This run uses the ASAP7 PDK with modified .lib files. The gates' delay, capacitance and power values were changed, so the results differ from those of the original ASAP7. The other PDK files (.lef, .gds, wire RC) are unchanged.

**src/rtl/pipelined_popcnt_accum_pkg.sv**
```systemverilog
// Shared helpers for the pipelined popcount accumulator: latency and stage placement.
package popcnt_pkg;

    localparam int MIN_ACC_EXTRA = 1;

    function automatic int popcnt_latency(input int order, input int stage_every);
        return (stage_every == 0) ? 1 : ((order - 1) / stage_every) + 1;
    endfunction

    function automatic bit is_stage_level(input int level, input int stage_every);
        return (stage_every != 0) && (level > 0) && ((level % stage_every) == 0);
    endfunction

endpackage

```
**src/rtl/pipelined_popcnt_accum_tree.sv**
```systemverilog
// Recursive halving popcount tree; optional register slice after this node's level.
module popcnt_pipe_tree
    import popcnt_pkg::*;
#(
    parameter int ORDER       = 7,
    parameter int STAGE_EVERY = 2,
    parameter int LEVEL       = ORDER
) (
    input  logic                  clk,
    input  logic                  rst_n,
    input  logic                  advance,
    input  logic [2**LEVEL-1:0]   bits,
    input  logic                  in_valid,
    input  logic                  in_first,
    input  logic                  in_last,
    output logic [LEVEL:0]        sum,
    output logic                  out_valid,
    output logic                  out_first,
    output logic                  out_last
);

    localparam bit REG_HERE = (LEVEL < ORDER) && is_stage_level(LEVEL, STAGE_EVERY);

    logic [LEVEL:0] sum_c;
    logic           valid_c;
    logic           first_c;
    logic           last_c;

    if (LEVEL == 0) begin : g_leaf
        assign sum_c   = bits;
        assign valid_c = in_valid;
        assign first_c = in_first;
        assign last_c  = in_last;
    end else begin : g_node
        localparam int HALF = 2**(LEVEL-1);
        logic [LEVEL-1:0] lo_sum;
        logic [LEVEL-1:0] hi_sum;
        logic             hi_valid;
        logic             hi_first;
        logic             hi_last;
        logic             unused_hi;

        popcnt_pipe_tree #(.ORDER(ORDER), .STAGE_EVERY(STAGE_EVERY), .LEVEL(LEVEL-1)) u_lo (
            .clk(clk), .rst_n(rst_n), .advance(advance),
            .bits(bits[HALF-1:0]),
            .in_valid(in_valid), .in_first(in_first), .in_last(in_last),
            .sum(lo_sum), .out_valid(valid_c), .out_first(first_c), .out_last(last_c)
        );

        // Side-band travels only through the low half; the high half's copy is tied off.
        popcnt_pipe_tree #(.ORDER(ORDER), .STAGE_EVERY(STAGE_EVERY), .LEVEL(LEVEL-1)) u_hi (
            .clk(clk), .rst_n(rst_n), .advance(advance),
            .bits(bits[2*HALF-1:HALF]),
            .in_valid(1'b0), .in_first(1'b0), .in_last(1'b0),
            .sum(hi_sum), .out_valid(hi_valid), .out_first(hi_first), .out_last(hi_last)
        );

        assign unused_hi = ^{hi_valid, hi_first, hi_last};
        assign sum_c     = {1'b0, lo_sum} + {1'b0, hi_sum};
    end

    if (REG_HERE) begin : g_reg
        always_ff @(posedge clk or negedge rst_n) begin
            if (!rst_n) begin
                sum       <= '0;
                out_valid <= 1'b0;
                out_first <= 1'b0;
                out_last  <= 1'b0;
            end else if (advance) begin
                sum       <= sum_c;
                out_valid <= valid_c;
                out_first <= first_c;
                out_last  <= last_c;
            end
        end
    end else begin : g_comb
        logic unused_ctl;
        assign unused_ctl = ^{clk, rst_n, advance};
        assign sum        = sum_c;
        assign out_valid  = valid_c;
        assign out_first  = first_c;
        assign out_last   = last_c;
    end

endmodule

```
**src/rtl/pipelined_popcnt_accum.sv**
```systemverilog
// Streaming popcount with per-packet saturating sum and a valid/ready result register.
module pipelined_popcnt_accum
    import popcnt_pkg::*;
#(
    parameter int ORDER       = 7,
    parameter int STAGE_EVERY = 2,
    parameter int ACC_WIDTH   = 32
) (
    input  logic                  clk,
    input  logic                  rst_n,
    input  logic                  in_valid,
    output logic                  in_ready,
    input  logic [2**ORDER-1:0]   bitset,
    input  logic                  in_first,
    input  logic                  in_last,
    output logic                  out_valid,
    input  logic                  out_ready,
    output logic [ACC_WIDTH-1:0]  count,
    output logic                  overflow
);

    localparam int EXT_W = ACC_WIDTH + 1;

    if (ACC_WIDTH < ORDER + MIN_ACC_EXTRA) begin : g_width_check
        $error("ACC_WIDTH must be at least ORDER+1");
    end

    logic                 advance;
    logic                 t_valid;
    logic                 t_first;
    logic                 t_last;
    logic [ORDER:0]       t_sum;
    logic [ACC_WIDTH-1:0] acc;
    logic                 ovf_flag;
    logic [ACC_WIDTH-1:0] base;
    logic [EXT_W-1:0]     ext;
    logic                 saturated;
    logic [ACC_WIDTH-1:0] next_sum;
    logic                 next_ovf;

    assign advance  = !out_valid || out_ready;
    assign in_ready = advance;

    popcnt_pipe_tree #(.ORDER(ORDER), .STAGE_EVERY(STAGE_EVERY), .LEVEL(ORDER)) u_tree (
        .clk(clk), .rst_n(rst_n), .advance(advance),
        .bits(bitset),
        .in_valid(in_valid), .in_first(in_first), .in_last(in_last),
        .sum(t_sum), .out_valid(t_valid), .out_first(t_first), .out_last(t_last)
    );

    always_comb begin
        base      = t_first ? '0 : acc;
        ext       = {1'b0, base} + EXT_W'(t_sum);
        saturated = ext[ACC_WIDTH];
        next_sum  = saturated ? '1 : ext[ACC_WIDTH-1:0];
        next_ovf  = (!t_first && ovf_flag) || saturated;
    end

    always_ff @(posedge clk or negedge rst_n) begin
        if (!rst_n) begin
            acc       <= '0;
            ovf_flag  <= 1'b0;
            out_valid <= 1'b0;
            count     <= '0;
            overflow  <= 1'b0;
        end else if (advance) begin
            out_valid <= t_valid && t_last;
            if (t_valid) begin
                if (t_last) begin
                    count    <= next_sum;
                    overflow <= next_ovf;
                    acc      <= '0;
                    ovf_flag <= 1'b0;
                end else begin
                    acc      <= next_sum;
                    ovf_flag <= next_ovf;
                end
            end
        end
    end

endmodule

```
**config.mk**
```make
export PLATFORM = asap7
export DESIGN_NAME = pipelined_popcnt_accum
export DESIGN_NICKNAME = d
export VERILOG_FILES = /design/src/rtl/pipelined_popcnt_accum_pkg.sv /design/src/rtl/pipelined_popcnt_accum_tree.sv /design/src/rtl/pipelined_popcnt_accum.sv
export SDC_FILE = /design/constraint.sdc
export NUM_CORES = 1
export LEC_CHECK = 0
export ABC_AREA = 1
export BC_NLDM_LIB_FILES = /design/modified/asap7sc7p5t_AO_RVT_FF_nldm_211120.lib /design/modified/asap7sc7p5t_INVBUF_RVT_FF_nldm_220122.lib /design/modified/asap7sc7p5t_OA_RVT_FF_nldm_211120.lib /design/modified/asap7sc7p5t_SIMPLE_RVT_FF_nldm_211120.lib /design/modified/asap7sc7p5t_SEQ_RVT_FF_nldm_220123.lib
export BUFFER_PORTS_ARGS = -buffer_cell BUFx2_ASAP7_75t_R
export CAP_MARGIN = 10
export CORE_MARGIN = 1.2
export CORE_UTILIZATION = 30
export CORNER = BC
export DETAILED_ROUTE_END_ITERATION = 7
export HOLD_SLACK_MARGIN = 15.0
export PLACE_DENSITY = 0.59
export SYNTH_ARGS = -nofsm -noshare
export SYNTH_HDL_FRONTEND = slang
export SYNTH_SLANG_ARGS = --single-unit
export TNS_END_PERCENT = 5
```
**constraint.sdc**
```tcl
# times in ps, capacitances in fF
create_clock -name clk -period 805 [get_ports clk]
set_clock_uncertainty 10 [all_clocks]
set_input_delay 161 -clock clk [delete_from_list [all_inputs] [get_ports clk]]
set_output_delay 161 -clock clk [all_outputs]
set_load 5 [all_outputs]
```
**asap7_excerpts/config.mk**
```make
# Excerpt of asap7/config.mk
# A value set with ?= is a default, which the design's own settings replace.
export DONT_USE_CELLS          = *x1p*_ASAP7* *xp*_ASAP7*
export DONT_USE_CELLS          += SDF* ICG*
export MIN_ROUTING_LAYER       ?= M2
export MIN_CLK_ROUTING_LAYER   ?= M4
export MAX_ROUTING_LAYER       ?= M7
```
**asap7_excerpts/tech.lef**
```lef
# Excerpt of asap7/lef/asap7_tech_1x_201209.lef
LAYER M1
  TYPE ROUTING ;
  DIRECTION VERTICAL ;
  PITCH 0.036 ;
  WIDTH 0.018 ;
END M1
LAYER M2
  TYPE ROUTING ;
  DIRECTION HORIZONTAL ;
  WIDTH 0.018 ;
  PITCH 0.045 0.036 ;
END M2
LAYER M3
  TYPE ROUTING ;
  DIRECTION VERTICAL ;
  PITCH 0.036 ;
  WIDTH 0.018 ;
END M3
LAYER M4
  TYPE ROUTING ;
  DIRECTION HORIZONTAL ;
  PITCH 0.048 ;
  WIDTH 0.024 ;
END M4
LAYER M5
  TYPE ROUTING ;
  DIRECTION VERTICAL ;
  PITCH 0.048 ;
  WIDTH 0.024 ;
END M5
LAYER M6
  TYPE ROUTING ;
  DIRECTION HORIZONTAL ;
  PITCH 0.064 ;
  WIDTH 0.032 ;
END M6
LAYER M7
  TYPE ROUTING ;
  DIRECTION VERTICAL ;
  PITCH 0.064 ;
  WIDTH 0.032 ;
  TYPE ROUTING ;
  DIRECTION VERTICAL ;
END M7
# Excerpt of asap7/lef/asap7sc7p5t_28_R_1x_220121a.lef
SITE asap7sc7p5t
  CLASS CORE ;
  SIZE 0.054 BY 0.270 ;
END asap7sc7p5t
```
**asap7_excerpts/setRC.tcl**
```tcl
# Excerpt of asap7/setRC.tcl
# kohm/um and fF/um, for estimates until the routed wires are extracted.
set_layer_rc -layer M2 -resistance 4.62311E-02 -capacitance 1.84542E-01
set_layer_rc -layer M3 -resistance 3.63251E-02 -capacitance 1.53955E-01
set_layer_rc -layer M4 -resistance 2.03083E-02 -capacitance 1.89434E-01
set_layer_rc -layer M5 -resistance 1.93005E-02 -capacitance 1.71593E-01
set_layer_rc -layer M6 -resistance 1.18619E-02 -capacitance 1.76146E-01
set_layer_rc -layer M7 -resistance 1.25311E-02 -capacitance 1.47030E-01
set_wire_rc -signal -resistance 3.23151E-02 -capacitance 1.73323E-01
set_wire_rc -clock -resistance 5.13971E-02 -capacitance 1.44549E-01
```
**asap7_excerpts/modified/cells.lib**
```liberty
/* Modified .lib (not the original ASAP7 values) */
/* An excerpt, not the whole library; the values are the modified ones that the flow read. It holds,
   for a selection of cell families, the type with the most total area after synthesis of the first
   run. It also covers part of the worst setup path after layout of the first run. Delay tables are
   given for some arcs of that path, cut to the rows and columns near its slews and loads. Further
   tables are examples, with their first few index points only. All files have the units and
   conditions of the first. Everything else is left out. */
/* /design/modified/asap7sc7p5t_AO_RVT_FF_nldm_211120.lib (modified) */
library (asap7sc7p5t_AO_RVT_FF_nldm_211120) {
  delay_model : table_lookup;
  capacitive_load_unit (1,ff);
  leakage_power_unit : "1pW";
  time_unit : "1ps";
  voltage_unit : "1V";
  nom_voltage : 0.77;
  lu_table_template (delay_template_7x7_x1) {
    variable_1 : input_net_transition;
    variable_2 : total_output_net_capacitance;
  }
  cell (AO21x1_ASAP7_75t_R) {
    area : 0.08748;
    leakage_power () {
      value : 31.9859;
    }
    pin (Y) {
      direction : output;
      function : "(A1 * A2) + (B)";
      timing () {
        related_pin : "A1";
        timing_sense : positive_unate;
        timing_type : combinational;
        cell_rise (delay_template_7x7_x1) {
          index_1 ("5, 10");
          index_2 ("0.72, 1.44");
          values ( \
            "13.5361, 16.0332", \
            "14.4999, 17.0011" \
          );
        }
      }
    }
    pin (A1) {
      direction : input;
      capacitance : 0.824611;
      rise_capacitance : 0.824611;
      fall_capacitance : 0.813424;
    }
    pin (A2) {
      direction : input;
      capacitance : 0.84345;
      rise_capacitance : 0.84345;
      fall_capacitance : 0.843221;
    }
    pin (B) {
      direction : input;
      capacitance : 0.843836;
      rise_capacitance : 0.833668;
      fall_capacitance : 0.843836;
    }
  }
}
/* /design/modified/asap7sc7p5t_INVBUF_RVT_FF_nldm_220122.lib (modified) */
library (asap7sc7p5t_INVBUF_RVT_FF_nldm_211120) {
  lu_table_template (delay_template_7x7_x1) {
    variable_1 : input_net_transition;
    variable_2 : total_output_net_capacitance;
  }
  cell (BUFx2_ASAP7_75t_R) {
    area : 0.0729;
    leakage_power () {
      value : 60.0152;
    }
    pin (Y) {
      direction : output;
      function : "A";
      timing () {
        related_pin : "A";
        timing_sense : positive_unate;
        timing_type : combinational;
        cell_rise (delay_template_7x7_x1) {
          index_1 ("5, 10");
          index_2 ("2.88, 5.76, 11.52");
          values ( \
            "18.3264, 23.2887, 32.6783", \
            "20.1851, 25.1505, 34.5384" \
          );
        }
      }
    }
    pin (A) {
      direction : input;
      capacitance : 0.69245;
      rise_capacitance : 0.69245;
      fall_capacitance : 0.692047;
    }
  }
  cell (INVx1_ASAP7_75t_R) {
    area : 0.04374;
    leakage_power () {
      value : 17.2866;
    }
    pin (Y) {
      direction : output;
      function : "!A";
      timing () {
        related_pin : "A";
        timing_sense : negative_unate;
        timing_type : combinational;
        cell_rise (delay_template_7x7_x1) {
          index_1 ("10, 20, 40");
          index_2 ("0.72, 1.44");
          values ( \
            "7.14212, 9.4742", \
            "9.38125, 12.479", \
            "12.5092, 16.6171" \
          );
        }
        cell_fall (delay_template_7x7_x1) {
          index_1 ("80, 160, 320");
          index_2 ("23.04, 46.08");
          values ( \
            "86.526, 144.36", \
            "113.023, 172.059", \
            "148.09, 224.018" \
          );
        }
      }
    }
    pin (A) {
      direction : input;
      capacitance : 0.868319;
      rise_capacitance : 0.868271;
      fall_capacitance : 0.868319;
    }
  }
  cell (INVx2_ASAP7_75t_R) {
    area : 0.05832;
    pin (Y) {
      direction : output;
      function : "!A";
      timing () {
        related_pin : "A";
        timing_sense : negative_unate;
        timing_type : combinational;
        cell_fall (delay_template_7x7_x1) {
          index_1 ("80, 160");
          index_2 ("11.52, 23.04, 46.08");
          values ( \
            "38.1846, 57.0608, 86.6644", \
            "49.1665, 74.5643, 112.843" \
          );
        }
      }
    }
    pin (A) {
      direction : input;
      capacitance : 1.67697;
      rise_capacitance : 1.67575;
      fall_capacitance : 1.67697;
    }
  }
}
/* /design/modified/asap7sc7p5t_OA_RVT_FF_nldm_211120.lib (modified) */
library (asap7sc7p5t_OA_RVT_FF_nldm_211120) {
  lu_table_template (delay_template_7x7_x1) {
    variable_1 : input_net_transition;
    variable_2 : total_output_net_capacitance;
  }
  cell (OA21x2_ASAP7_75t_R) {
    area : 0.10206;
    leakage_power () {
      value : 48.5411;
    }
    pin (Y) {
      direction : output;
      function : "(A1 * B) + (A2 * B)";
      timing () {
        related_pin : "A2";
        timing_sense : positive_unate;
        timing_type : combinational;
        cell_fall (delay_template_7x7_x1) {
          index_1 ("80, 160, 320");
          index_2 ("1.44, 2.88");
          values ( \
            "53.7089, 58.0944", \
            "69.1864, 73.9668", \
            "91.7487, 97.0788" \
          );
        }
      }
    }
    pin (A1) {
      direction : input;
      capacitance : 0.853333;
      rise_capacitance : 0.841966;
      fall_capacitance : 0.853333;
    }
    pin (A2) {
      direction : input;
      capacitance : 0.894916;
      rise_capacitance : 0.894916;
      fall_capacitance : 0.894821;
    }
    pin (B) {
      direction : input;
      capacitance : 0.878123;
      rise_capacitance : 0.878123;
      fall_capacitance : 0.868368;
    }
  }
}
/* /design/modified/asap7sc7p5t_SIMPLE_RVT_FF_nldm_211120.lib (modified) */
library (asap7sc7p5t_SIMPLE_RVT_FF_nldm_250407) {
  lu_table_template (delay_template_7x7) {
    variable_1 : input_net_transition;
    variable_2 : total_output_net_capacitance;
  }
  power_lut_template (power_template_7x7) {
    variable_1 : input_transition_time;
    variable_2 : total_output_net_capacitance;
  }
  cell (AND2x2_ASAP7_75t_R) {
    area : 0.08748;
    cell_leakage_power : 71.2838;
    leakage_power () {
      value : 71.2838;
    }
    pin (Y) {
      direction : output;
      function : "(A * B)";
      timing () {
        related_pin : "A";
        timing_sense : positive_unate;
        timing_type : combinational;
        cell_rise (delay_template_7x7) {
          index_1 ("5, 10");
          index_2 ("1.44, 2.88");
          values ( \
            "23.0159, 26.9569", \
            "24.5521, 28.4894" \
          );
        }
      }
    }
    pin (A) {
      direction : input;
      capacitance : 0.51463;
      rise_capacitance : 0.51463;
      fall_capacitance : 0.504355;
    }
    pin (B) {
      direction : input;
      capacitance : 0.52508;
      rise_capacitance : 0.524286;
      fall_capacitance : 0.52508;
    }
  }
  cell (FAx1_ASAP7_75t_R) {
    area : 0.20412;
    cell_leakage_power : 61.0806;
    leakage_power () {
      value : 61.0806;
    }
    pin (CON) {
      direction : output;
      function : "(!A * !B) + (!A * !CI) + (!B * !CI)";
      timing () {
        related_pin : "A";
        timing_sense : negative_unate;
        timing_type : combinational;
        cell_rise (delay_template_7x7) {
          index_1 ("5, 10");
          index_2 ("0.72, 1.44, 2.88");
          values ( \
            "12.782, 16.2217, 23.0255", \
            "14.0144, 17.4656, 24.2896" \
          );
        }
      }
      internal_power () {
        related_pin : "CI";
        rise_power (power_template_7x7) {
          index_1 ("5, 10");
          index_2 ("0.72, 1.44, 2.88");
          values ( \
            "0.575072, 0.579033, 0.58195", \
            "0.566609, 0.57282, 0.578184" \
          );
        }
      }
    }
    pin (SN) {
      direction : output;
      function : "(A * B * !CI) + (A * !B * CI) + (!A * B * CI) + (!A * !B * !CI)";
    }
    pin (A) {
      direction : input;
      capacitance : 2.08415;
      rise_capacitance : 2.08415;
      fall_capacitance : 2.08223;
    }
    pin (B) {
      direction : input;
      capacitance : 2.28682;
      rise_capacitance : 2.28348;
      fall_capacitance : 2.28682;
    }
    pin (CI) {
      direction : input;
      capacitance : 1.68432;
      rise_capacitance : 1.68202;
      fall_capacitance : 1.68432;
    }
  }
  cell (NAND2x1_ASAP7_75t_R) {
    area : 0.08748;
    cell_leakage_power : 46.0044;
    leakage_power () {
      value : 46.0044;
    }
    pin (Y) {
      direction : output;
      function : "(!A) + (!B)";
      timing () {
        related_pin : "A";
        timing_sense : negative_unate;
        timing_type : combinational;
        cell_rise (delay_template_7x7) {
          index_1 ("5, 10, 20");
          index_2 ("0.72, 1.44, 2.88");
          values ( \
            "11.3998, 14.3431, 20.0645", \
            "13.8092, 16.7701, 22.5304", \
            "18.0726, 21.5956, 27.5831" \
          );
        }
      }
    }
    pin (A) {
      direction : input;
      capacitance : 1.44583;
      rise_capacitance : 1.44583;
      fall_capacitance : 1.40072;
    }
    pin (B) {
      direction : input;
      capacitance : 1.44794;
      rise_capacitance : 1.44578;
      fall_capacitance : 1.44794;
    }
  }
  cell (NOR2x1_ASAP7_75t_R) {
    area : 0.08748;
    cell_leakage_power : 20.6428;
    leakage_power () {
      value : 20.6428;
    }
    pin (Y) {
      direction : output;
      function : "(!A * !B)";
      internal_power () {
        related_pin : "B";
        rise_power (power_template_7x7) {
          index_1 ("5, 10, 20");
          index_2 ("0.72, 1.44");
          values ( \
            "0.524499, 0.536621", \
            "0.511023, 0.521075", \
            "0.508641, 0.513742" \
          );
        }
      }
    }
    pin (A) {
      direction : input;
      capacitance : 1.02407;
      rise_capacitance : 0.989585;
      fall_capacitance : 1.02407;
    }
    pin (B) {
      direction : input;
      capacitance : 1.03794;
      rise_capacitance : 1.03794;
      fall_capacitance : 1.0361;
    }
  }
  cell (NOR2x2_ASAP7_75t_R) {
    area : 0.1458;
    pin (Y) {
      direction : output;
      function : "(!A * !B)";
      timing () {
        related_pin : "B";
        timing_sense : negative_unate;
        timing_type : combinational;
        cell_rise (delay_template_7x7) {
          index_1 ("20, 40, 80, 160");
          index_2 ("23.04, 46.08, 92.16");
          values ( \
            "40.144, 70.7042, 131.707", \
            "46.8012, 77.2507, 138.37", \
            "59.5641, 90.7504, 151.779", \
            "77.7312, 116.288, 178.724" \
          );
        }
        cell_fall (delay_template_7x7) {
          index_1 ("10, 20, 40");
          index_2 ("5.76, 11.52");
          values ( \
            "13.0932, 20.1314", \
            "16.2192, 23.3594", \
            "20.7369, 29.5853" \
          );
        }
      }
    }
    pin (A) {
      direction : input;
      capacitance : 1.98181;
      rise_capacitance : 1.91645;
      fall_capacitance : 1.98181;
    }
    pin (B) {
      direction : input;
      capacitance : 2.09299;
      rise_capacitance : 2.09299;
      fall_capacitance : 2.08902;
    }
  }
  cell (OR4x1_ASAP7_75t_R) {
    area : 0.10206;
    cell_leakage_power : 27.9989;
    leakage_power () {
      value : 27.9989;
    }
    pin (Y) {
      direction : output;
      function : "(A) + (B) + (C) + (D)";
      timing () {
        related_pin : "A";
        timing_sense : positive_unate;
        timing_type : combinational;
        cell_rise (delay_template_7x7) {
          index_1 ("5, 10, 20");
          index_2 ("0.72, 1.44");
          values ( \
            "11.5795, 13.9703", \
            "13.234, 15.6277", \
            "15.5146, 17.9561" \
          );
        }
      }
    }
    pin (A) {
      direction : input;
      capacitance : 0.794885;
      rise_capacitance : 0.794885;
      fall_capacitance : 0.79301;
    }
    pin (B) {
      direction : input;
      capacitance : 0.74251;
      rise_capacitance : 0.728594;
      fall_capacitance : 0.74251;
    }
    pin (C) {
      direction : input;
      capacitance : 0.740924;
      rise_capacitance : 0.725596;
      fall_capacitance : 0.740924;
    }
    pin (D) {
      direction : input;
      capacitance : 0.762836;
      rise_capacitance : 0.746171;
      fall_capacitance : 0.762836;
    }
  }
  cell (TIEHIx1_ASAP7_75t_R) {
    area : 0.04374;
    cell_leakage_power : 0.518908;
    leakage_power () {
      value : 0.518908;
    }
    pin (H) {
      direction : output;
      function : "1";
    }
  }
  cell (XOR2x2_ASAP7_75t_R) {
    area : 0.16038;
    cell_leakage_power : 63.088;
    leakage_power () {
      value : 63.088;
    }
    pin (Y) {
      direction : output;
      function : "(A * !B) + (!A * B)";
      timing () {
        related_pin : "A";
        timing_sense : non_unate;
        timing_type : combinational;
        cell_rise (delay_template_7x7) {
          index_1 ("5, 10, 20");
          index_2 ("1.44, 2.88");
          values ( \
            "26.0527, 28.9684", \
            "27.7076, 30.628", \
            "30.5857, 33.5086" \
          );
        }
      }
    }
    pin (A) {
      direction : input;
      capacitance : 1.30453;
      rise_capacitance : 1.20352;
      fall_capacitance : 1.30453;
    }
    pin (B) {
      direction : input;
      capacitance : 1.41708;
      rise_capacitance : 1.41708;
      fall_capacitance : 1.40851;
    }
  }
}
/* /design/modified/asap7sc7p5t_SEQ_RVT_FF_nldm_220123.lib (modified) */
library (asap7sc7p5t_SEQ_RVT_FF_nldm_220123) {
  lu_table_template (delay_template_7x7) {
    variable_1 : input_net_transition;
    variable_2 : total_output_net_capacitance;
  }
  power_lut_template (passive_power_template_7x1) {
    variable_1 : input_transition_time;
  }
  cell (DFFASRHQNx1_ASAP7_75t_R) {
    area : 0.37908;
    leakage_power () {
      value : 83.8952;
    }
    pin (QN) {
      direction : output;
      function : "IQN";
      timing () {
        related_pin : "CLK";
        timing_sense : non_unate;
        timing_type : rising_edge;
        cell_rise (delay_template_7x7) {
          index_1 ("5, 10, 20");
          index_2 ("0.72, 1.44");
          values ( \
            "41.3772, 45.3329", \
            "43.0741, 47.0411", \
            "46.1068, 50.0743" \
          );
        }
      }
    }
    pin (CLK) {
      direction : input;
      capacitance : 0.684287;
      rise_capacitance : 0.684287;
      fall_capacitance : 0.684023;
      internal_power () {
        when : "(!D * !RESETN * !SETN * !QN)";
        rise_power (passive_power_template_7x1) {
          index_1 ("5, 10");
          values ( \
            "0.20739, 0.204389" \
          );
        }
      }
    }
    pin (D) {
      direction : input;
      capacitance : 0.847863;
      rise_capacitance : 0.847863;
      fall_capacitance : 0.843895;
    }
    pin (RESETN) {
      direction : input;
      capacitance : 1.09196;
      rise_capacitance : 1.09196;
      fall_capacitance : 1.08841;
    }
    pin (SETN) {
      direction : input;
      capacitance : 1.58367;
      rise_capacitance : 1.58047;
      fall_capacitance : 1.58367;
    }
    ff (IQN,IQNN) {
      clear : "!SETN";
      clocked_on : "CLK";
      next_state : "!D";
      preset : "!RESETN";
    }
  }
}
```
The following results are with the modified .lib, not the original.
; ---- The excerpt's cells in the synthesized netlist of the first run
[synth_cell_usage]
columns = cell_type, count, total_area_um2
row1 = DFFASRHQNx1, 226, 85.672
row2 = NOR2x1, 342, 29.918
row3 = FAx1, 122, 24.903
row4 = INVx1, 449, 19.639
row5 = AO21x1, 119, 10.410
row6 = XOR2x2, 48, 7.698
row7 = OA21x2, 48, 4.899
row8 = AND2x2, 55, 4.811
row9 = NAND2x1, 37, 3.237
row10 = BUFx2, 41, 2.989
row11 = NOR2x2, 15, 2.187
row12 = INVx2, 23, 1.341
row13 = OR4x1, 5, 0.510
row14 = TIEHIx1, 1, 0.044
row15 = other types (17), 159, 21.156
row16 = total, 1690, 219.414

; ---- Cell delays on the worst setup path of the routed design of the first run
; With extracted wires. A load is pins plus wire; the timer also models wire resistance, so a delay can differ from the table's value at that load.
[layout_path_start]
path_kind = input -> register
input_arrival_ps = 161.0
[layout_path_arcs]
columns = cell_type, pins, edge_in_out, input_wire_delay_ps, in_slew_ps, load_fF, arc_delay_ps, t_out_ps
row1 = BUFx2, A->Y, rise->rise, 0.3, 1.0, 3.38, 17.5, 178.9
row2 = NOR2x2, B->Y, rise->fall, 0.4, 16.2, 6.53, 15.7, 195.0
row3 = NOR2x2, B->Y, fall->rise, 0.8, 27.0, 35.79, 52.5, 248.3
row4 = INVx2, A->Y, rise->fall, 6.3, 124.4, 15.72, 51.6, 306.2
row5 = NOR2x2, B->Y, fall->rise, 2.1, 74.1, 31.00, 65.6, 373.9
row6 = INVx1, A->Y, rise->fall, 4.3, 112.2, 23.49, 95.5, 473.7
row7 = OA21x2, A2->Y, fall->fall, 4.2, 150.1, 0.95, 65.6, 543.6
row8 = INVx1, A->Y, fall->rise, 0.1, 18.1, 0.89, 9.6, 553.2
[layout_capture]
arrival_time_ps = 553.3
required_ps = 858.9
setup_slack_ps = 305.6

The following results are with the modified .lib, not the original.
==> run metrics, run 1 <==
XOR/XNOR share of the synthesized area=about 4.4%; Clock Power Share=a little under an eighth; cell family with most CP delay=buffers and inverters; DRT iter0 DRCs=roughly 360; nets=2316; slowest CP cell=INVx1; minimum clock period=499 ps; Req. time, crit path=859 ps; crit path buf inv count=4; first-pass GRT wire length=roughly 6700 um; launching element type of the critical path=input port; post-synth top area cell=DFFASRHQNx1; max incr delay on CP=around 96 ps; Power Internal=1.38 mW; total gr overflow=0; Clk Latency, worst-skew pair=86 ps; cell area after synthesis=219 sq um; WP data arrival=553 ps; worst slew pin tran=281 ps; estimated wirelength of the detail-placed design=3200 um; CP Capture Type=register; Post-Route WL=approximately 4100 um; CTS tree=built; crit-path max FO=28; final hold viol count=0; hold_ws=37.2 ps; P_leak=between 50 and 60 nW; most frequent CP cell=NOR2x2; H-tree depth=1; initial core utilization=30.4%; adder and majority gate portion of the synthesized area=between 10% and 20%; share of cells above drive strength 1=19.9%; CTS resizes=0; combinational share of power=a little under three quarters; I/O Pins=169; main combinational cell family by area after synthesis=simple AND/OR/NAND/NOR gates; CTS Root Cell=BUFx8; Pwr per Cell Area=11900 nW/um^2; area of the multi-input gates=109 sq um; sw frac=54.2%; post-route DRC violation count=0; DIE AREA=between 800 and 900 sq um; DR pass1 iterations=4; status=completed; number of global-route vias before repair=13400; Peak VDD IR=~4.8 mV; sequential element share of the synthesized area=39.0%; routability congestion estimate=between 0.5 and 0.6; Yosys cell types=31; Vias/cell=5.88; final core occ=34.8%; fillers=around 3500; Yosys top cell area share=just under 40%; # setup viols final=0; Routed Antenna Nets=0; vias=roughly 14000; simple-gate share of the synthesized area=approximately a fifth; crit share post-route=62.0%; NetSw=around 1.6 mW; synthesized flop and latch total=226; min-delay worst type=reg -> reg; fmax=2000 MHz; CP cell instances=BUFx2 > NOR2x2 > NOR2x2 > INVx2 > NOR2x2 > INVx1 > OA21x2 > INVx1; top cells by area, synth=DFFASRHQNx1 (39%), NOR2x1 (14%), FAx1 (11%); number of CTS-inserted buffers=14; Max Cap Viol=0; Layout area overhead=14.5%; port buffer count=between 150 and 200; Post-CTS Setup Bufs=0; critical path class=in -> reg; core area=722 sq um; sequential fraction of design power=16.8%; post-cts hold buffer count=0; pin count of the biggest net entering global routing=105; FF+latch area=85.7 sq um; Ys Warns=1; Clock Sinks=around 230; Die Ht=29.4 um; Antenna Cells=0; Clock Tree Buf Depth=3; wire per inst=1.76 um; clk slew on worst S/H paths=21 ps; Rel. slew slack=12.3%; post-synthesis compound-gate area fraction=between 10% and 20%; die width=29.4 um; RSZ-0062 raised after global routing=no; setup TNS=0 ps; most common cell after layout, fill and taps aside=INVx1; Syn Inst Count=1690; Final Instance Area=approximately 250 sq um; fin. max-slew vios=0; row cnt=99; most frequent cells in the layout=INVx1 (448), NOR2x1 (340), DFFASRHQNx1 (226), TIEHIx1 (226), BUFx2 (172); Post-Syn Area per Cell=0.130 sq um; overall routing resource usage=5.75%; post-placement cell area=246 sq um
-- area by class of cell --
type	instances	area share (%)
multi-input cells	943	43.3
inverters	474	8.44
clock inverters	3	0.209
tie cells	226	3.94
clock buffers	20	1.81
flip-flops and latches	226	34.1
repair buffers	175	5.30
well taps	248	2.88
-- kinds of logic after synthesis --
group	after synthesis
compound gates	278
xor+xnor	60
fa+ha+maj	125
buf+inv	520
flops	226
other cells	1
simple gates	480
-- per-layer routing --
layer / up-vias / GRT usage (%) / wire length, um / share of wire (%)
M1: 5204 / - / - / -
M2: 7763 / 14.0 / 1670 / 41
M3: 576 / 11.7 / 1980 / 49
M4: 72 / 1.58 / 319 / 7.8
M5: 0 / 0.830 / 97 / 2.4
M6: 0 / 0 / 0 / 0
M7: - / 0 / 0 / 0
-- path summary, 6_finish.rpt --
check / from / end / slack, ps / depth (start not counted)
worst max-delay path: out_ready / acc[0] / 306 / 8
worst min-delay path: register / register / 37 / 1
worst max register to register: u_tree.g_node.u_lo.out_first / acc[3] / 306 / 15
worst min register to register: register / register / 37 / 1
max in group asynchronous: rst_n / async pin / 536 / 2
min in group asynchronous: rst_n / count[26] / 71 / 1
-- cell usage after synthesis --
master / instances
AND2x2: 55
AND3x1: 1
AND4x1: 1
AO21x1: 119
AO32x1: 14
AOI21x1: 66
AOI22x1: 7
BUFx12f: 2
BUFx2: 41
BUFx3: 1
BUFx5: 1
BUFx6f: 1
DFFASRHQNx1: 226
FAx1: 122
INVx1: 449
INVx2: 23
INVx4: 1
INVx5: 1
MAJx2: 3
NAND2x1: 37
NAND2x2: 2
NOR2x1: 342
NOR2x2: 15
NOR3x1: 20
OA21x2: 48
OAI22x1: 24
OR4x1: 5
OR4x2: 2
TIEHIx1: 1
XNOR2x2: 12
XOR2x2: 48
-- worst reg2reg max path: cells and delay by family, from the launching register on --
kind	cells	stage delay, ps
simple gates	7	163
buf+inv	5	93
flops	1	72
fa+ha+maj	1	60
xor+xnor	1	47
compound gates	1	35
-- power groups by stage --
stage	clock, mW	combinational [mW]	sequential [mW]
floorplan	0	1.97	0.498
finish	0.348	2.15	0.504
CTS	0.354	2.17	0.506
detailed placement	0	2.17	0.511
global placement	0	2.15	0.511
global route	0.366	2.27	0.513
-- through the flow --
stage,worst slack [ps],power (mW),std cells
finish,306,3.00,2315
global route,291,3.15,2315
CTS,309,3.03,2315
detailed placement,225,2.68,2292
global placement,234,2.66,2292
floorplan,314,2.47,1915
(Power assumes the default switching activity.)
==> inputs of run 2 (changes only) <==
--- a/config.mk
+++ b/config.mk
@@ -5,7 +5,7 @@
 export SDC_FILE = /design/constraint.sdc
 export NUM_CORES = 1
 export LEC_CHECK = 0
-export ABC_AREA = 1
+export ABC_AREA = 0
 export BC_NLDM_LIB_FILES = /design/modified/asap7sc7p5t_AO_RVT_FF_nldm_211120.lib /design/modified/asap7sc7p5t_INVBUF_RVT_FF_nldm_220122.lib /design/modified/asap7sc7p5t_OA_RVT_FF_nldm_211120.lib /design/modified/asap7sc7p5t_SIMPLE_RVT_FF_nldm_211120.lib /design/modified/asap7sc7p5t_SEQ_RVT_FF_nldm_220123.lib
 export BUFFER_PORTS_ARGS = -buffer_cell BUFx2_ASAP7_75t_R
 export CAP_MARGIN = 10
@@ -14,7 +14,7 @@
 export CORNER = BC
 export DETAILED_ROUTE_END_ITERATION = 7
 export HOLD_SLACK_MARGIN = 15.0
-export PLACE_DENSITY = 0.59
+export PLACE_DENSITY = 0.61
 export SYNTH_ARGS = -nofsm -noshare
 export SYNTH_HDL_FRONTEND = slang
 export SYNTH_SLANG_ARGS = --single-unit
==> constraint.sdc (replaced) <==
# times in ps, capacitances in fF
create_clock -name clk -period 416 [get_ports clk]
set_clock_uncertainty 10 [all_clocks]
set_input_delay 83.2 -clock clk [delete_from_list [all_inputs] [get_ports clk]]
set_output_delay 83.2 -clock clk [all_outputs]
set_load 5 [all_outputs]
The following results are with the modified .lib, not the original.
==> run 2 against run 1 <==
Sequential power is 92% higher. Via count is 1.8% higher. Combinational power is 110% higher. Final area is 0.26% lower. The flow now finishes with violations (setup timing). Critical endpoint is now acc[15]. Synthesized cell count is 9.9% lower. Die area is 3.4% lower. Worst hold slack worse by 22 ps. Global-route usage is 0.44 points higher. Sequential share of layout area is 0.087 points higher. Non-clock buffer count is 80 higher. Critical path depth is 3 higher. Largest cell class unchanged. Critical path type is now reg -> reg. Core utilization is 1.3 points higher.
==> run metrics, run 2 <==
status=finished, violations left; violated checks=setup timing; cell family with most CP delay=compound AO/OA/AOI/OAI gates; Layout area overhead=18.6%; Final Total Pwr=6.24 mW (+110%); share of cells above drive strength 1=29.3% (+9.4 points); Clk Latency, worst-skew pair=87 ps (about the same); CP cell instances=BUFx3 > AND2x4 > FAx1 > INVx2 > OA31x2 > AO32x2 > OA21x2 > BUFx6f > NAND2x2 > OA211x2 > OAI22x1; routability congestion estimate=0.587 (+5.7%); Antenna Cells=0 (unchanged); final hold viol count=0 (unchanged); fmax=2270 MHz; pin count of the biggest net entering global routing=100 (-4.8%); fin. max-slew vios=0 (unchanged); Placed Cells=2169 (-5.4%); post-synth top area cell=DFFASRHQNx1; Peak VDD IR=8.19 mV (+72%); Max Cap Viol=0 (unchanged); post-placement cell area=243 sq um (-1.2%); slowest CP cell=OA211x2; nets=2215 (-4.4%); critical path class=reg -> reg; Clock Sinks=226 (unchanged); worst slew pin tran=208 ps (-72.5 ps); DR pass1 iterations=4 (unchanged); Pwr per Cell Area=24900 nW/um^2 (+110%); hold_ws=15.5 ps (-21.8 ps); Async SR Flop Fraction=100% (unchanged); min-delay worst type=in -> async; P_leak=68.2 nW (+18%); most common cell after layout, fill and taps aside=INVx1; most frequent cells in the layout=INVx1 (354), DFFASRHQNx1 (226), TIEHIx1 (226), BUFx2 (176), AO21x1 (128); max incr delay on CP=60 ps (-35 ps); CTS tree=built; Rel. slew slack=34.9% (+23 points); worst slack at placement=-55.1 ps (-280 ps); number of CTS-inserted buffers=14 (unchanged); estimated wirelength of the detail-placed design=3360 um (+4.8%); Req. time, crit path=466 ps (-393 ps); sequential element share of the synthesized area=40.5% (+1.5 points); Vias/cell=6.27 (+6.7%); synth cell count leaders=INVx1 (356), DFFASRHQNx1 (226), AO21x1 (131), FAx1 (122), AND2x2 (103); # setup viols final=49 (+49); Die Ht=28.9 um (-1.7%); final core occ=36.1% (+1.3 points); synthesized flop and latch total=226 (unchanged); launching element type of the critical path=register; I/O Pins=169 (unchanged); WP data arrival=491 ps (-62 ps); wire per inst=1.93 um (+10%); post-route DRC violation count=0 (unchanged); core area=693 sq um (-4.0%); Syn Inst Count=1522 (-9.9%); setup TNS=-598 ps (-598 ps); crit-path max FO=6 (-79%); vias=13900 (+1.8%); die width=28.9 um (-1.7%); Yosys cell types=42 (+35%); crit path buf inv count=3 (-1); Routed Antenna Nets=0 (unchanged); crit share post-route=106%; Clock Tree Buf Depth=3 (unchanged); minimum clock period=441 ps; most frequent cell after synthesis=INVx1; Final Instance Count excl. Fillers=2209 (-4.6%); Final WS setup=-25.3 ps (-331 ps); Yosys top cell area share=40.5% (+1.5 points); port buffer count=168 (unchanged); cell area after synthesis=211 sq um (-3.7%); H-tree depth=1 (unchanged); row cnt=97 (-2.0%); initial core utilization=30.5% (+0.086 points); number of global-route vias before repair=13600 (+1.3%); DIE AREA=837 sq um (-3.4%); total gr overflow=0 (unchanged); Ys Warns=1 (unchanged); DRT iter0 DRCs=328 (-9.4%); Post-Route WL=4270 um (+5.0%); ys flop type=DFFASRHQNx1; clk slew on worst S/H paths=18 ps (-2 ps); CTS Root Cell=BUFx8; top cells by area, synth=DFFASRHQNx1 (41%), FAx1 (12%), INVx1 (7.4%); Final Instance Area=250 sq um (-0.26%); first-pass GRT wire length=6840 um (+2.3%); RSZ-0062 raised after global routing=yes; CP Capture Type=register; Post-Syn Area per Cell=0.139 sq um (+6.9%); overall routing resource usage=6.19% (+0.44 points)
[run 2: layout make-up]
class                           instances  area (sq um)
Tie cell                              226          9.89
Clock inverter                          4         0.583
Clock buffer                           19          4.42
Multi-Input combinational cell        879           106
Timing Repair Buffer                  255          20.7
Sequential cell                       226          85.7
Fill cell                            3306           442
Tap cell                              243          7.09
Inverter                              357          15.7
[run 2: timing repair]
| action | 4_1_cts | 5_1_grt |
|---|---|---|
| hold buffers | 4 | 0 |
| gates resized for setup | 10 | 9 |
| gates cloned | 1 | 0 |
| hold endpoints to repair | 39 | 0 |
| setup buffers | 9 | 3 |
| endpoints found under the setup margin | 64 | 65 |
| pin swaps | 21 | 19 |
[run 2: final timing paths]
| path | slack (ps) | endpoint | startpoint | depth (start not counted) |
|---|---|---|---|---|
| setup / recovery | -25 | acc[15] | u_tree.g_node.u_lo.out_first | 11 |
| hold / removal | 15 | count[28] | rst_n | 2 |
| setup reg to reg | -25 | acc[15] | u_tree.g_node.u_lo.out_first | 11 |
| hold reg to reg | 35 | u_tree.g_node.u_lo.out_valid | register | 1 |
| max in group asynchronous | 239 | async pin | rst_n | 3 |
| min in group clk | 21 | register | in_last | 3 |
[run 2: layer usage]
layer | GRT usage (%) | wire [um]
M7 | 0 | 0
M6 | 0 | 0
M5 | 1.40 | 164
M4 | 1.39 | 347
M3 | 12.8 | 2150
M2 | 14.5 | 1610
[run 2: worst reg2reg max path: stages (launching register included)]
cell and delay, ps:
DFFASRHQNx1 55, BUFx3 25, AND2x4 25, FAx1 55, INVx2 22, OA31x2 40, AO32x2 30, OA21x2 37
BUFx6f 21, NAND2x2 13, OA211x2 60, OAI22x1 24
[run 2: power by group]
| part | switching (mW) | leakage (nW) | internal, mW |
|---|---|---|---|
| Sequential | 0.214 | 11.3 | 0.752 |
| Combinational | 2.57 | 53.8 | 2.04 |
| Clock | 0.368 | 3.11 | 0.302 |
| Total | 3.15 | 68.2 | 3.09 |
[run 2: logic make-up after synthesis]
family / synth area share, %
AOI/OAI and AO/OA: 14.7
xor gates and xnor gates: 7.44
adders and majority gates: 12.1
buffers and inverters: 9.61
DFF: 40.5
other: 0.0207
and+or+nand+nor: 15.6
==> inputs of run 3 (changes only) <==
--- a/config.mk
+++ b/config.mk
@@ -12,6 +12,7 @@
 export CORE_MARGIN = 1.2
 export CORE_UTILIZATION = 30
 export CORNER = BC
+export CTS_BUF_LIST = BUFx8_ASAP7_75t_R
 export DETAILED_ROUTE_END_ITERATION = 7
 export HOLD_SLACK_MARGIN = 15.0
 export PLACE_DENSITY = 0.61
The following results are with the modified .lib, not the original.
==> run 3 against run 2 <==
Largest cell class unchanged. The flow still finishes with violations (setup timing). Power increased by 1.3%. Worst hold slack improved by 3.5 ps. Via count increased by 0.81%. Flip-flop and latch count unchanged. Non-clock buffer count decreased by 5. Critical path type unchanged.
==> run metrics, run 3 (synthesized netlist as in run 2, its figures left out) <==
status=finished, violations left; violated checks=setup timing; fmax=2280 MHz (+0.61%); Peak VDD IR=7.75 mV (-5.4%); max incr delay on CP=58 ps (-2 ps); launching element type of the critical path=register; crit path buf inv count=3 (unchanged); clk slew on worst S/H paths=16 ps (-3 ps); cell family with most CP delay=compound AO/OA/AOI/OAI gates; worst slew pin tran=190 ps (-18.6 ps); crit share post-route=105% (-0.64 points); wire per inst=1.93 um (-0.22%); critical path class=reg -> reg; fin. max-slew vios=0 (unchanged); Final Total Pwr=6.32 mW (+1.3%); CP cell instances=BUFx3 > AND2x4 > FAx1 > INVx2 > OA31x2 > AO32x2 > OA21x2 > BUFx6f > NAND2x2 > OA211x2 > OAI22x1; P_leak=68.5 nW (+0.37%); Layout area overhead=19.3%; post-route DRC violation count=0 (unchanged); die width=28.9 um (unchanged); core area=693 sq um (unchanged); DRT iter0 DRCs=296 (-9.8%); routability congestion estimate=0.587 (unchanged); Die Ht=28.9 um (unchanged); min-delay worst type=in -> async; M4 wire len=361 um (+4.0%); worst slack at placement=-55.1 ps (unchanged); Final WS setup=-22.6 ps (+2.68 ps); Routed Antenna Nets=0 (unchanged); DIE AREA=837 sq um (unchanged); vias=14000 (+0.81%); I/O Pins=169 (unchanged); Clk Latency, worst-skew pair=88 ps (about the same); Final Instance Count excl. Fillers=2232 (+1.0%); Final Instance Area=252 sq um (+0.62%); Max Cap Viol=0 (unchanged); Post-Route WL=4310 um (+0.82%); number of CTS-inserted buffers=29 (+15); # setup viols final=48 (-2.0%); port buffer count=168 (unchanged); RSZ-0062 raised after global routing=yes; Antenna Cells=0 (unchanged); DR pass1 iterations=4 (unchanged); overall routing resource usage=6.25% (+0.063 points); estimated wirelength of the detail-placed design=3360 um (unchanged); Clock Sinks=226 (unchanged); M3 routed WL=2150 um (+0.23%); most common cell after layout, fill and taps aside=INVx1; most frequent cells in the layout=INVx1 (362), DFFASRHQNx1 (226), TIEHIx1 (226), BUFx2 (172), AO21x1 (129); setup TNS=-570 ps (+28.2 ps); Rel. slew slack=40.7% (+5.8 points); total gr overflow=0 (unchanged); nets=2225 (+0.45%); Pwr per Cell Area=25100 nW/um^2 (+0.63%); Vias/cell=6.26 (-0.23%); CTS Root Cell=BUFx8; first-pass GRT wire length=6910 um (+1.0%); slowest CP cell=OA211x2; fillers=3298 (-0.24%); number of global-route vias before repair=13700 (+1.2%); post-placement cell area=243 sq um (unchanged); WP data arrival=493 ps (+2 ps); wl on M2=1620 um (+0.12%); CTS tree=built; Placed Cells=2169 (unchanged); share of cells above drive strength 1=29.5% (+0.21 points); pin count of the biggest net entering global routing=100 (unchanged); Req. time, crit path=470 ps (+4 ps); crit-path max FO=6 (unchanged); minimum clock period=439 ps (-2.68 ps); final hold viol count=0 (unchanged); hold_ws=19.0 ps (+3.53 ps); initial core utilization=30.5% (unchanged); Clock Tree Buf Depth=3 (unchanged); H-tree depth=1 (unchanged); final core occ=36.4% (+0.22 points); row cnt=97 (unchanged); CP Capture Type=register
==> run 3: power breakdown <==
group / total (mW) / switching (mW) / leakage, nW / internal [mW]
Clock: 0.789 / 0.392 / 3.97 / 0.397
Sequential: 0.968 / 0.214 / 11.3 / 0.753
Combinational: 4.57 / 2.55 / 53.2 / 2.01
Total: 6.32 / 3.16 / 68.5 / 3.16
==> run 3: layer usage <==
metal / vias to the layer above / part of all wire [%] / track usage [%]
M1: 5140 / - / -
M5: 0 / 4.1 / 1.51
M2: 7987 / 37 / 14.5
M3: 696 / 50 / 12.9
M6: 0 / 0 / 0
M4: 145 / 8.4 / 1.69
M7: - / 0 / 0
==> run 3: layout make-up <==
class	count	area, sq um	share of cell area (%)
multi-input cells	879	106	42.1
flip-flops and latches	226	85.7	34.0
repair buffers	250	20.3	8.05
inverters	357	15.7	6.22
tie cells	226	9.89	3.92
well taps	243	7.09	2.81
clock buffers	35	6.12	2.43
clock inverters	16	1.18	0.469
==> run 3: final timing paths <==
| kind | from | endpoint | slack (ps) | cells after the start |
|---|---|---|---|---|
| max in group asynchronous | rst_n | async pin | 248 | 3 |
| worst min-delay path | rst_n | count[28] | 19 | 2 |
| worst max register to register | u_tree.g_node.u_lo.out_first | acc[15] | -23 | 11 |
| worst min register to register | register | u_tree.g_node.u_lo.out_last | 33 | 1 |
| worst max-delay path | u_tree.g_node.u_lo.out_first | acc[15] | -23 | 11 |
| min in group clk | out_ready | register | 22 | 3 |
==> run 3: timing repair <==
action	4_1_cts	5_1_grt
hold buffers	5	0
setup endpoints to repair	64	64
gates resized for setup	8	5
hold endpoints to repair	34	0
pin swaps	16	18
setup buffers	7	0
